## config.mk

```make
export PLATFORM = asap7
export DESIGN_NAME = bp_update_ctrl
export DESIGN_NICKNAME = d
export VERILOG_FILES = /design/src/rtl/bp_update_ctrl_pkg.sv /design/src/rtl/bp_fb_fifo.sv /design/src/rtl/bp_update_ctrl.sv
export SDC_FILE = /design/constraint.sdc
export NUM_CORES = 1
export LEC_CHECK = 0
export ABC_AREA = 1
export BUFFER_PORTS_ARGS = -buffer_cell BUFx2_ASAP7_75t_R
export CAP_MARGIN = 20
export CELL_PAD_IN_SITES_DETAIL_PLACEMENT = 0
export CELL_PAD_IN_SITES_GLOBAL_PLACEMENT = 1
export CORE_ASPECT_RATIO = 0.6
export CORE_MARGIN = 1.5
export CORE_UTILIZATION = 30
export CORNER = WC
export CTS_CLUSTER_SIZE = 8
export DETAILED_ROUTE_END_ITERATION = 7
export MAX_ROUTING_LAYER = M5
export PLACE_DENSITY_LB_ADDON = 0.1
export RECOVER_POWER = 25
export SYNTH_ARGS = -nofsm -noshare
export SYNTH_HDL_FRONTEND = slang
export SYNTH_SLANG_ARGS = --single-unit
```

## constraint.sdc

```tcl
# times in ps, capacitances in fF
create_clock -name clk -period 408 [get_ports clk]
set_clock_uncertainty 10 [all_clocks]
set_input_delay 61.2 -clock clk [delete_from_list [all_inputs] [get_ports clk]]
set_output_delay 61.2 -clock clk [all_outputs]
set_load 1 [all_outputs]
```

## src/rtl/bp_update_ctrl_pkg.sv

```systemverilog
// Shared constants for the branch-predictor update controller:
// counter encodings, table geometry and controller states.
package bp_update_ctrl_pkg;
    localparam logic TRUE  = 1'b1;
    localparam logic FALSE = 1'b0;

    localparam int BP_TAG_WIDTH  = 8;
    localparam int BP_TABLE_SIZE = 256;

    localparam logic [1:0] CNT_SNT = 2'b00;
    localparam logic [1:0] CNT_WNT = 2'b01;
    localparam logic [1:0] CNT_WT  = 2'b10;
    localparam logic [1:0] CNT_ST  = 2'b11;

    localparam logic [1:0] BP_INIT_VALUE = CNT_WNT;

    typedef enum logic {
        S_INIT = 1'b0,
        S_RUN  = 1'b1
    } bp_state_e;
endpackage

```

## src/rtl/bp_fb_fifo.sv

```systemverilog
// Commit-feedback FIFO holding {tag, jump}; push/pop arrive pre-qualified
// by the controller, so an idle cycle simply holds state.
module bp_fb_fifo
    import bp_update_ctrl_pkg::*;
#(
    parameter int TAG_WIDTH = BP_TAG_WIDTH,
    parameter int DEPTH     = 4
) (
    input  logic                   clk,
    input  logic                   rst,
    input  logic                   push_i,
    input  logic [TAG_WIDTH-1:0]   push_tag_i,
    input  logic                   push_jump_i,
    input  logic                   pop_i,
    output logic [TAG_WIDTH-1:0]   head_tag_o,
    output logic                   head_jump_o,
    output logic                   full_o,
    output logic                   empty_o,
    output logic [$clog2(DEPTH):0] count_o
);
    localparam int PW = $clog2(DEPTH);

    logic [TAG_WIDTH:0] mem_q [DEPTH];
    logic [PW-1:0]      head_q, head_d, tail_q, tail_d;
    logic [PW:0]        count_q, count_d;

    always_comb begin
        head_d  = head_q;
        tail_d  = tail_q;
        count_d = count_q;
        if (push_i) tail_d = tail_q + 1'b1;
        if (pop_i)  head_d = head_q + 1'b1;
        case ({push_i, pop_i})
            2'b10:   count_d = count_q + 1'b1;
            2'b01:   count_d = count_q - 1'b1;
            default: count_d = count_q;
        endcase
    end

    always_ff @(posedge clk) begin
        if (rst) begin
            head_q  <= '0;
            tail_q  <= '0;
            count_q <= '0;
        end else begin
            head_q  <= head_d;
            tail_q  <= tail_d;
            count_q <= count_d;
        end
    end

    // Storage needs no reset: count gates every read of it.
    always_ff @(posedge clk) begin
        if (push_i) mem_q[tail_q] <= {push_tag_i, push_jump_i};
    end

    assign head_tag_o  = mem_q[head_q][TAG_WIDTH:1];
    assign head_jump_o = mem_q[head_q][0];
    assign full_o      = (count_q == (PW+1)'(DEPTH));
    assign empty_o     = (count_q == '0);
    assign count_o     = count_q;
endmodule

```

## src/rtl/bp_update_ctrl.sv

```systemverilog
// Sequencer for the 2-bit predictor table: walks the table once after reset,
// then drains ROB feedback with one read-modify-write per cycle.
module bp_update_ctrl
    import bp_update_ctrl_pkg::*;
#(
    parameter int         TAG_WIDTH  = BP_TAG_WIDTH,
    parameter int         TABLE_SIZE = BP_TABLE_SIZE,
    parameter int         FIFO_DEPTH = 4,
    parameter logic [1:0] INIT_VALUE = BP_INIT_VALUE
) (
    input  logic                 clk,
    input  logic                 rst,
    input  logic                 rdy,
    input  logic                 in_rob_bp_ce,
    input  logic [TAG_WIDTH-1:0] in_rob_tag,
    input  logic                 in_rob_jump_ce,
    output logic                 out_rob_full,
    input  logic [TAG_WIDTH-1:0] in_fetcher_tag,
    output logic                 out_fetcher_jump_ce,
    output logic [TAG_WIDTH-1:0] out_tbl_fetch_raddr,
    input  logic [1:0]           in_tbl_fetch_rdata,
    output logic [TAG_WIDTH-1:0] out_tbl_upd_raddr,
    input  logic [1:0]           in_tbl_upd_rdata,
    output logic                 out_tbl_we,
    output logic [TAG_WIDTH-1:0] out_tbl_waddr,
    output logic [1:0]           out_tbl_wdata,
    output logic                 out_init_done,
    output logic [15:0]          out_drop_cnt
);
    bp_state_e            state_q, state_d;
    logic [TAG_WIDTH-1:0] init_idx_q, init_idx_d;
    logic [15:0]          drop_cnt_q, drop_cnt_d;

    logic                 push, pop;
    logic [TAG_WIDTH-1:0] head_tag;
    logic                 head_jump, fifo_full, fifo_empty;
    logic [$clog2(FIFO_DEPTH):0] fifo_count;

    bp_fb_fifo #(
        .TAG_WIDTH (TAG_WIDTH),
        .DEPTH     (FIFO_DEPTH)
    ) u_fifo (
        .clk         (clk),
        .rst         (rst),
        .push_i      (push),
        .push_tag_i  (in_rob_tag),
        .push_jump_i (in_rob_jump_ce),
        .pop_i       (pop),
        .head_tag_o  (head_tag),
        .head_jump_o (head_jump),
        .full_o      (fifo_full),
        .empty_o     (fifo_empty),
        .count_o     (fifo_count)
    );

    always_comb begin
        state_d       = state_q;
        init_idx_d    = init_idx_q;
        drop_cnt_d    = drop_cnt_q;
        out_tbl_we    = FALSE;
        out_tbl_waddr = init_idx_q;
        out_tbl_wdata = INIT_VALUE;
        push          = FALSE;
        pop           = FALSE;
        if (!rst && rdy) begin
            case (state_q)
                S_INIT: begin
                    out_tbl_we = TRUE;
                    init_idx_d = init_idx_q + 1'b1;
                    if (init_idx_q == TAG_WIDTH'(TABLE_SIZE-1)) state_d = S_RUN;
                end
                S_RUN: begin
                    if (!fifo_empty) begin
                        pop           = TRUE;
                        out_tbl_we    = TRUE;
                        out_tbl_waddr = head_tag;
                        if (head_jump)
                            out_tbl_wdata = (in_tbl_upd_rdata == CNT_ST) ? CNT_ST
                                          : in_tbl_upd_rdata + 2'd1;
                        else
                            out_tbl_wdata = (in_tbl_upd_rdata == CNT_SNT) ? CNT_SNT
                                          : in_tbl_upd_rdata - 2'd1;
                    end
                end
                default: state_d = S_INIT;
            endcase
            // A pop in the same cycle frees the slot a full FIFO needs.
            if (in_rob_bp_ce) begin
                if (!fifo_full || pop)
                    push = TRUE;
                else if (drop_cnt_q != 16'hFFFF)
                    drop_cnt_d = drop_cnt_q + 16'd1;
            end
        end
    end

    always_ff @(posedge clk) begin
        if (rst) begin
            state_q    <= S_INIT;
            init_idx_q <= '0;
            drop_cnt_q <= '0;
        end else begin
            state_q    <= state_d;
            init_idx_q <= init_idx_d;
            drop_cnt_q <= drop_cnt_d;
        end
    end

    logic unused_bits;
    assign unused_bits = ^{in_tbl_fetch_rdata[0], fifo_count};

    assign out_init_done       = (state_q == S_RUN) && !rst;
    assign out_fetcher_jump_ce = out_init_done && in_tbl_fetch_rdata[1];
    assign out_rob_full        = fifo_full && !rst;
    assign out_tbl_fetch_raddr = in_fetcher_tag;
    assign out_tbl_upd_raddr   = head_tag;
    assign out_drop_cnt        = drop_cnt_q;
endmodule

```

==> results of run 1 <==
-- metal layers --
layer / global-route usage (%) / routed length (um) / part of all wire (%) / vias to the layer above
M4: 2.19 / 72 / 5.9 / 51
M3: 8.57 / 473 / 39 / 120
M1: - / - / - / 1632
M5: 1.54 / 40 / 3.3 / 0
M7: - / 0 / 0 / -
M2: 13.9 / 637 / 52 / 2064
M6: - / 0 / 0 / 0
-- worst max-delay path: stages (launching register included) --
cell and delay (ps):
DFFHQNx1 102, BUFx5 62, AO21x1 39, AO21x1 35
NAND2x1 27, AO21x1 31, BUFx2 28
-- registers in the layout, indices dropped and copies added, names as in the netlist, named ones only --
register and flops:
state_q 1, u_fifo.head_q 2, u_fifo.mem_q 36, out_drop_cnt 16, u_fifo.tail_q 2, init_idx_q 8
u_fifo.count_o 3
-- per-stage QoR --
stage                     instances  TNS, ps  setup slack (ps)
after CTS                       616    -1470             -95.4
final                           622    -1352             -86.6
after global routing            622    -1898              -112
after detailed placement        585        0              1.01
after floorplan                 445    -1.33             -1.33
after global placement          585        0              2.92
-- path summary, 6_finish.rpt --
| check | start | endpoint | cells after the start | slack [ps] |
|---|---|---|---|---|
| max | flip-flop | out_tbl_waddr[4] | 6 | -87 |
| min | rst | u_fifo.tail_q[1] | 2 | 13 |
| max reg2reg | u_fifo.count_o[1] | u_fifo.mem_q[2][8] | 8 | 6 |
| min reg2reg | out_drop_cnt[15] | out_drop_cnt[15] | 1 | 70 |
-- power breakdown --
| group | total (mW) | internal [mW] | switching [mW] |
|---|---|---|---|
| Clock | 0.0987 | 0.0381 | 0.0605 |
| Combinational | 0.0615 | 0.0347 | 0.0261 |
| Sequential | 0.193 | 0.183 | 0.00989 |
| Total | 0.354 | 0.256 | 0.0965 |
-- repair_timing --
| item | 4_1_cts | 5_1_grt |
|---|---|---|
| endpoints found under the setup margin | 23 | 66 |
| resized for setup | 23 | 23 |
| hold buffers | 9 | 0 |
| pin swaps | 7 | 7 |
| gates cloned | 0 | 2 |
| setup buffers | 8 | 6 |
| hold endpoints to repair | 36 | 0 |
-- cell families after synthesis --
logic type,share of synthesized area [%]
AOI/OAI and AO/OA,23.7
xor gates and xnor gates,2.02
buffers and inverters,9.30
DFF,36.7
and+or+nand+nor,28.3
-- area by class of cell --
type | instances | area (um2)
Fill cell | 943 | 114
Multi-Input combinational cell | 307 | 31.0
Sequential cell | 70 | 20.4
Timing Repair Buffer | 115 | 9.62
Tap cell | 76 | 2.22
Inverter | 39 | 1.82
Clock buffer | 10 | 0.991
Clock inverter | 5 | 0.437
-- placed cells by master, fill, tap and decap left out, types with 2 or more instances in the layout --
cell / count
NOR2x2: 6
BUFx3: 14
BUFx6f: 13
AND3x2: 4
NOR3x1: 6
AND2x2: 8
AO21x1: 86
OAI21x1: 11
INVx2: 6
NAND3x2: 2
AOI21x1: 24
XOR2x2: 7
BUFx4: 9
BUFx2: 87
NAND3x1: 4
OA21x2: 9
NAND2x2: 6
DFFHQNx1: 70
AO21x2: 3
INVx3: 4
NAND2x1: 38
INVx1: 32
NOR2x1: 74
AOI211x1: 2
AND3x1: 13
==> results.md, run 1 <==
- Core ar.: 180 um2
- Peak VDD IR: 1.31 mV
- RSZ-0062 raised after global routing: yes
- Antenna-violating nets left: 0
- 1st-pass router iterations: 6
- Max-cap violation count: 0
- Number of global-route vias before repair: 3710
- Final slew viol count: 0
- Clk slew on worst S/H paths: 37 ps
- Num ports: 71
- Syn Nets: 470
- Total gr overflow: 0
- Nets: 567
- Syn Inst Count: 445
- Final Hold Fails: 0
- Via Count: 3867
- CTS tree: done
- Worst setup margin: -86.6 ps
- Top cells by area, synth: DFFHQNx1, AO21x1, NOR2x1, NAND2x1, AOI21x1
- Port-buffer cells: 53
- Vert. Die Dim: 13.5 um
- Status: finished with violations
- Latest clock arrival within the worst-skew pair: 93 ps
- Final setup violation count: 20
- CP required: 337 ps
- Crit path kind: reg2out
- Util after Layout: 36.9%
- CP Launch Type: flip-flop
- Clock Sinks: 70
- CP endpoint kind: output port
- H-tree depth: 3
- Initial core utilization: 30.9%
- Clock buffer depth: 2
- Violated checks: negative setup slack
- Total power: 0.354 mW
- Post-route cell area: 66.5 um2
- Layout area overhead: 19.5%
- Global-route wire length before repair: 1860 um
- Asr flop ratio synth: 0%
- Post-synthesis average cell area: 0.125 um2
- WL final: 1230 um
- Yosys warnings: 1
- PwrDens: 5320 nW/um2
- Largest net degree at the start of global routing: 19
- Largest area contributor in the netlist: DFFHQNx1
- DIE AREA: 279 um2
- DP Area: 62.1 um2
- Tot GR Track Use: 6.95%
- Netlist cell types: 26
- Placer Congestion: 0.568
- Synth cell count leaders: AO21x1, NOR2x1, DFFHQNx1, NAND2x1, INVx1
- Flops & latches, synth: 70
- Count leader, synth: AO21x1
- Drt via density: 6.22
- Row cnt: 38
- Top_reg_cell synth: DFFHQNx1
- Synth top area share: 36.7%
- DRC violations left: 0
- Layout cell share with drive strength beyond 1: 33.7%
- Inserted Clock Buffers: 9
- Chip Width: 20.6 um
- Hold crit path type: in2reg
- Worst-path fanout max: 16
- Hold WS: 12.9 ps
- Routed len/inst: 1.97 um
- Slew at the pin with the worst max-slew slack: 153 ps
- Leakage power: 907 nW
- Worst relative slew slack: 52.1%
- Fmax: 2020 MHz
- Worst path arrival time: 423 ps
- Initial DRC Count: 75
- Fin crit share: 121%
- Antenna fix cells: 0
- Sequential fraction of the synthesis area: 36.7%
- Post-DP HPWL: 894 um
- CTS root buf: BUFx4
- Min Clock Period, post-route: 495 ps
- Synthesized area: 55.6 um2
Power figures use the tool's default switching activity.
==> run 2: changes to the inputs <==
SETUP_SLACK_MARGIN = 50.0   (was unset)
==> run 2 against run 1 <==
The run still ends with negative setup slack unresolved. Utilization rose by 5.1 points. Flip-flop and latch count unchanged. Via count rose by 8.9%. Critical path depth is the same. Combinational power is 21% higher. Register-to-register slack got worse by 54 ps. Sequential power is 2% higher. Critical endpoint is now out_tbl_waddr[5]. Largest power group unchanged.
==> results.md, run 2 (same netlist as run 1, synthesis figures left out) <==
- Via Count: 4213
- Switching share of power: 26.8%
- Violated checks: negative setup slack
- DRC violations left: 0
- Post-DP HPWL: 871 um
- RSZ-0062 raised after global routing: yes
- DP Area: 63.3 um2
- Layout area overhead: 36.1%
- Routed len/inst: 2.02 um
- CP Launch Type: flip-flop
- Leakage power: 1180 nW
- Clock buffer depth: 2
- Logic pwr share: 18.9%
- Slew at the pin with the worst max-slew slack: 145 ps
- Number of global-route vias before repair: 3864
- Nets: 607
- M4 usage: 2.23%
- GR Util M3: 9.44%
- Vert. Die Dim: 13.5 um
- Max-cap violation count: 0
- WL final: 1340 um
- Hold crit path type: in2reg
- Worst relative slew slack: 54.6%
- Post-route cell area: 75.7 um2
- Layout cell share with drive strength beyond 1: 46.3%
- Global-route wire length before repair: 2000 um
- Row cnt: 38
- DIE AREA: 279 um2
- Final slew viol count: 0
- Initial core utilization: 30.9%
- 1st-pass router iterations: 2
- Crit path kind: reg2out
- Clock Sinks: 70
- Setup TNS: -3547 ps
- Worst setup margin: -102 ps
- H-tree depth: 3
- Antenna fix cells: 0
- Placer Congestion: 0.587
- Num ports: 71
- Status: finished with violations
- Drt via density: 6.35
- Total gr overflow: 0
- Clock power frac: 31.3%
- Inserted Clock Buffers: 9
- Port-buffer cells: 53
- Tot GR Track Use: 7.56%
- Latest clock arrival within the worst-skew pair: 95 ps
- Worst path arrival time: 438 ps
- Largest Register: u_fifo.mem_q
- Largest net degree at the start of global routing: 24
- Internal Pwr Total: 0.288 mW
- Worst-path fanout max: 14
- CTS tree: done
- Chip Width: 20.6 um
- Final setup violation count: 78
- Final Hold Fails: 0
- PwrDens: 5210 nW/um2
- Min Clock Period, post-route: 510 ps
- Commonest non-fill, non-tap cells in the layout: BUFx2, AO21x1, DFFHQNx1, NOR2x1, NOR2x2
- CP required: 337 ps
- Flop pwr share: 49.9%
- CTS root buf: BUFx4
- Fmax: 1960 MHz
- Core ar.: 180 um2
- M2 Track Usage GR: 15.0%
- Fin crit share: 125%
- Number of flip-flops in the largest register: 36
- Most common cell after layout, fill and taps aside: BUFx2
- GR peak layer: M2
- Clk slew on worst S/H paths: 39 ps
- Antenna-violating nets left: 0
- CP endpoint kind: output port
- Sw power: 0.106 mW
- Peak VDD IR: 1.93 mV
- Initial DRC Count: 50
==> run 2: cell types whose count changed in the layout (fill, tap and decap cells not counted), moves of 4 or more <==
cell	delta
BUFx12f	+9
BUFx3	+12
NAND2x1	-9
INVx1	-7
NOR2x2	+27
BUFx6f	+11
AND3x4	+4
NOR2x1	-27
NAND2x2	+9
INVx2	+5
BUFx2	+6
==> run 2: metal layers <==
layer	vias up	share of wire [%]	wire [um]
M1	1710	-	-
M2	2288	51	677
M3	156	40	530
M4	59	6.7	90
M5	0	3.1	41
M6	0	0	0
M7	-	0	0
==> run 2: path summary, 6_finish.rpt <==
| path | startpoint | to | slack (ps) | depth (start not counted) |
|---|---|---|---|---|
| setup / recovery | flip-flop | out_tbl_waddr[5] | -102 | 6 |
| hold / removal | in_rob_tag[3] | u_fifo.mem_q[1][4] | 15 | 3 |
| setup reg to reg | u_fifo.count_o[0] | u_fifo.mem_q[2][8] | -48 | 12 |
| hold reg to reg | out_drop_cnt[15] | out_drop_cnt[15] | 70 | 1 |
==> run 2: cell type report <==
type | count | area, um2
Fill cell | 915 | 104
Multi-Input combinational cell | 307 | 33.8
Sequential cell | 70 | 20.4
Timing Repair Buffer | 155 | 15.4
Tap cell | 76 | 2.22
Inverter | 39 | 2.00
Clock buffer | 11 | 1.47
Clock inverter | 5 | 0.467
==> run 2: repair_timing <==
| action | 4_1_cts | 5_1_grt |
|---|---|---|
| gates cloned | 8 | 4 |
| setup buffers | 19 | 13 |
| resized for setup | 80 | 62 |
| hold endpoints to repair | 37 | 0 |
| hold buffers | 10 | 0 |
| setup endpoints to repair | 75 | 92 |
| pin swaps | 17 | 15 |
==> run 2: worst max-delay path, stage by stage (launching register included) <==
cell,delay (ps)
DFFHQNx1,116
BUFx4f,59
AO21x1,39
AO21x1,36
NAND2x1,25
AO21x1,33
BUFx2,31
==> run 2: power groups by stage <==
stage               logic (mW)  clock network [mW]  registers, mW
floorplan               0.0475                   0          0.200
global placement        0.0621                   0          0.201
detailed placement      0.0623                   0          0.201
CTS                     0.0698               0.127          0.195
global route            0.0782               0.133          0.197
finish                  0.0744               0.123          0.197
==> run 2: metrics by stage <==
stage	setup WS, ps	util (%)	total power, mW	instances	hold slack [ps]
final	-102	42.1	0.395	663	15.1
after global routing	-126	42.1	0.408	663	6.70
after CTS	-106	39.5	0.391	646	10.5
after detailed placement	4.22	35.2	0.263	593	69.0
after global placement	3.04	35.2	0.263	593	69.1
after floorplan	0.385	-	0.247	445	63.2
==> run 3: changes to the inputs <==
==> constraint.sdc (replaced) <==
# times in ps, capacitances in fF
create_clock -name clk -period 408 [get_ports clk]
set_clock_uncertainty 10 [all_clocks]
set_input_delay 40.8 -clock clk [delete_from_list [all_inputs] [get_ports clk]]
set_output_delay 40.8 -clock clk [all_outputs]
set_load 1 [all_outputs]
==> run 3 against run 2 <==
Design area is 0.52% higher. Largest cell class unchanged. The run still ends with negative setup slack unresolved. Final cell count decreased by 0.15%. Sequential power is essentially flat. Critical path type unchanged. Via count down 0.64%.
==> results.md, run 3 (same netlist as run 1, synthesis figures left out) <==
- Final Hold Fails: 0
- Antenna fix cells: 0
- Tot GR Track Use: 7.92%
- Setup TNS: -1961 ps
- CTS root buf: BUFx4
- RR Endpoint: u_fifo.mem_q[0][8]
- CP Launch Type: flip-flop
- Post-DP HPWL: 875 um
- Util after Layout: 42.3%
- Peak VDD IR: 1.41 mV
- Hold depth: 4
- Largest Register: u_fifo.mem_q
- Clock buffer depth: 2
- Via Count: 4186
- Layout area overhead: 36.8%
- Final slew viol count: 0
- H-tree depth: 3
- Fin crit share: 119%
- CP endpoint kind: output port
- Commonest non-fill, non-tap cells in the layout: BUFx2, AO21x1, DFFHQNx1, NOR2x1
- RSZ-0062 raised after global routing: yes
- M4 wire len: 86 um
- Largest net degree at the start of global routing: 21
- Number of flip-flops in the largest register: 36
- Worst path arrival time: 434 ps
- Placer Congestion: 0.563
- Finished Layout Cells: 662
- Nets: 606
- Latest clock arrival within the worst-skew pair: 94 ps
- Antenna-violating nets left: 0
- CP required: 357 ps
- Number of global-route vias before repair: 3942
- Row cnt: 38
- DRC violations left: 0
- PwrDens: 5040 nW/um2
- Worst Reg-to-Reg Cells: 10
- Chip Width: 20.6 um
- Max-cap violation count: 0
- Worst setup margin: -76.9 ps
- Leakage power: 1190 nW
- Placed cells: 571
- 1st-pass router iterations: 4
- Clk slew on worst S/H paths: 37 ps
- DP Area: 61.5 um2
- M2 WL: 697 um
- Status: finished with violations
- Inserted Clock Buffers: 9
- Core ar.: 180 um2
- Slew at the pin with the worst max-slew slack: 175 ps
- Fmax: 2060 MHz
- Worst R2R Setup Slack: -28 ps
- Post-route cell area: 76.1 um2
- Reg2reg start: u_fifo.count_o[1]
- Min Clock Period, post-route: 485 ps
- Violated checks: negative setup slack
- Crit path kind: reg2out
- Routed len/inst: 2.05 um
- Initial core utilization: 30.9%
- Worst relative slew slack: 45.3%
- CTS tree: done
- WL final: 1360 um
- Hold crit path type: in2reg
- Vert. Die Dim: 13.5 um
- Clock Sinks: 70
- Total gr overflow: 0
- Hold path endpoint: out_drop_cnt[13]
- Num ports: 71
- Drt via density: 6.32
- Worst-path fanout max: 16
- Min-delay src: rst
- DIE AREA: 279 um2
- Initial DRC Count: 67
- Port-buffer cells: 53
- Global-route wire length before repair: 2110 um
- M3 WL: 534 um
- Layout cell share with drive strength beyond 1: 46.6%
- Final setup violation count: 69
- Most common cell after layout, fill and taps aside: BUFx2
run 3: timing repair:
| item | in CTS | in global routing |
|---|---|---|
| gates cloned | 11 | 0 |
| endpoints found under the setup margin | 82 | 87 |
| setup buffers | 29 | 17 |
| hold buffers | 18 | 0 |
| gates resized for setup | 121 | 33 |
| endpoints found under the hold margin | 36 | 0 |
| pin swaps | 35 | 19 |
run 3: cell type report:
cell class                 instances  area, um2
fill                             924        104
multi-input combinational        307       34.1
sequential                        70       20.4
timing repair buffer             154       15.6
tap                               76       2.22
inverter                          39       1.94
clock buffer                      13       1.52
clock inverter                     3      0.292
run 3: power by group:
group / total, mW / switching [mW] / internal [mW]
sequential: 0.196 / 0.0125 / 0.183
combinational: 0.0708 / 0.0282 / 0.0416
clock: 0.117 / 0.0608 / 0.0559
run 3: metal layers:
metal  share of wire, %  vias up  GRT usage (%)
M1                    -     1707              -
M2                   51     2270           16.2
M3                   39      159           9.89
M4                  6.3       50           2.23
M5                  2.8        0           1.51
M6                    0        0              -
M7                    0        -              -
run 3: per-stage QoR:
stage	hold WS (ps)	setup slack (ps)	total power, mW
finish	9.42	-76.9	0.384
global route	11.1	-99.2	0.396
CTS	6.25	-79.7	0.382
detailed placement	69.8	13.8	0.258
global placement	68.8	17.5	0.258
floorplan	42.8	0.385	0.247
run 3: worst max-delay path: stages, from the launching register on:
cell	delay, ps
DFFHQNx1	109
BUFx4f	58
AO21x1	41
AO21x1	38
NAND2x1	29
AO21x1	31
BUFx2	27
run 3: worst max-delay path by stage:
stage	start	end	slack (ps)	cells after the start
floorplan	u_fifo.count_o[0]	u_fifo.mem_q[0][8]	0.4	8
global placement	u_fifo.count_o[2]	out_tbl_waddr[5]	17	7
CTS	flip-flop	out_tbl_waddr[5]	-80	6
global route	flip-flop	out_tbl_waddr[5]	-99	7
finish	flip-flop	out_tbl_waddr[6]	-77	6
detailed placement	out_drop_cnt[7]	out_drop_cnt[14]	14	7
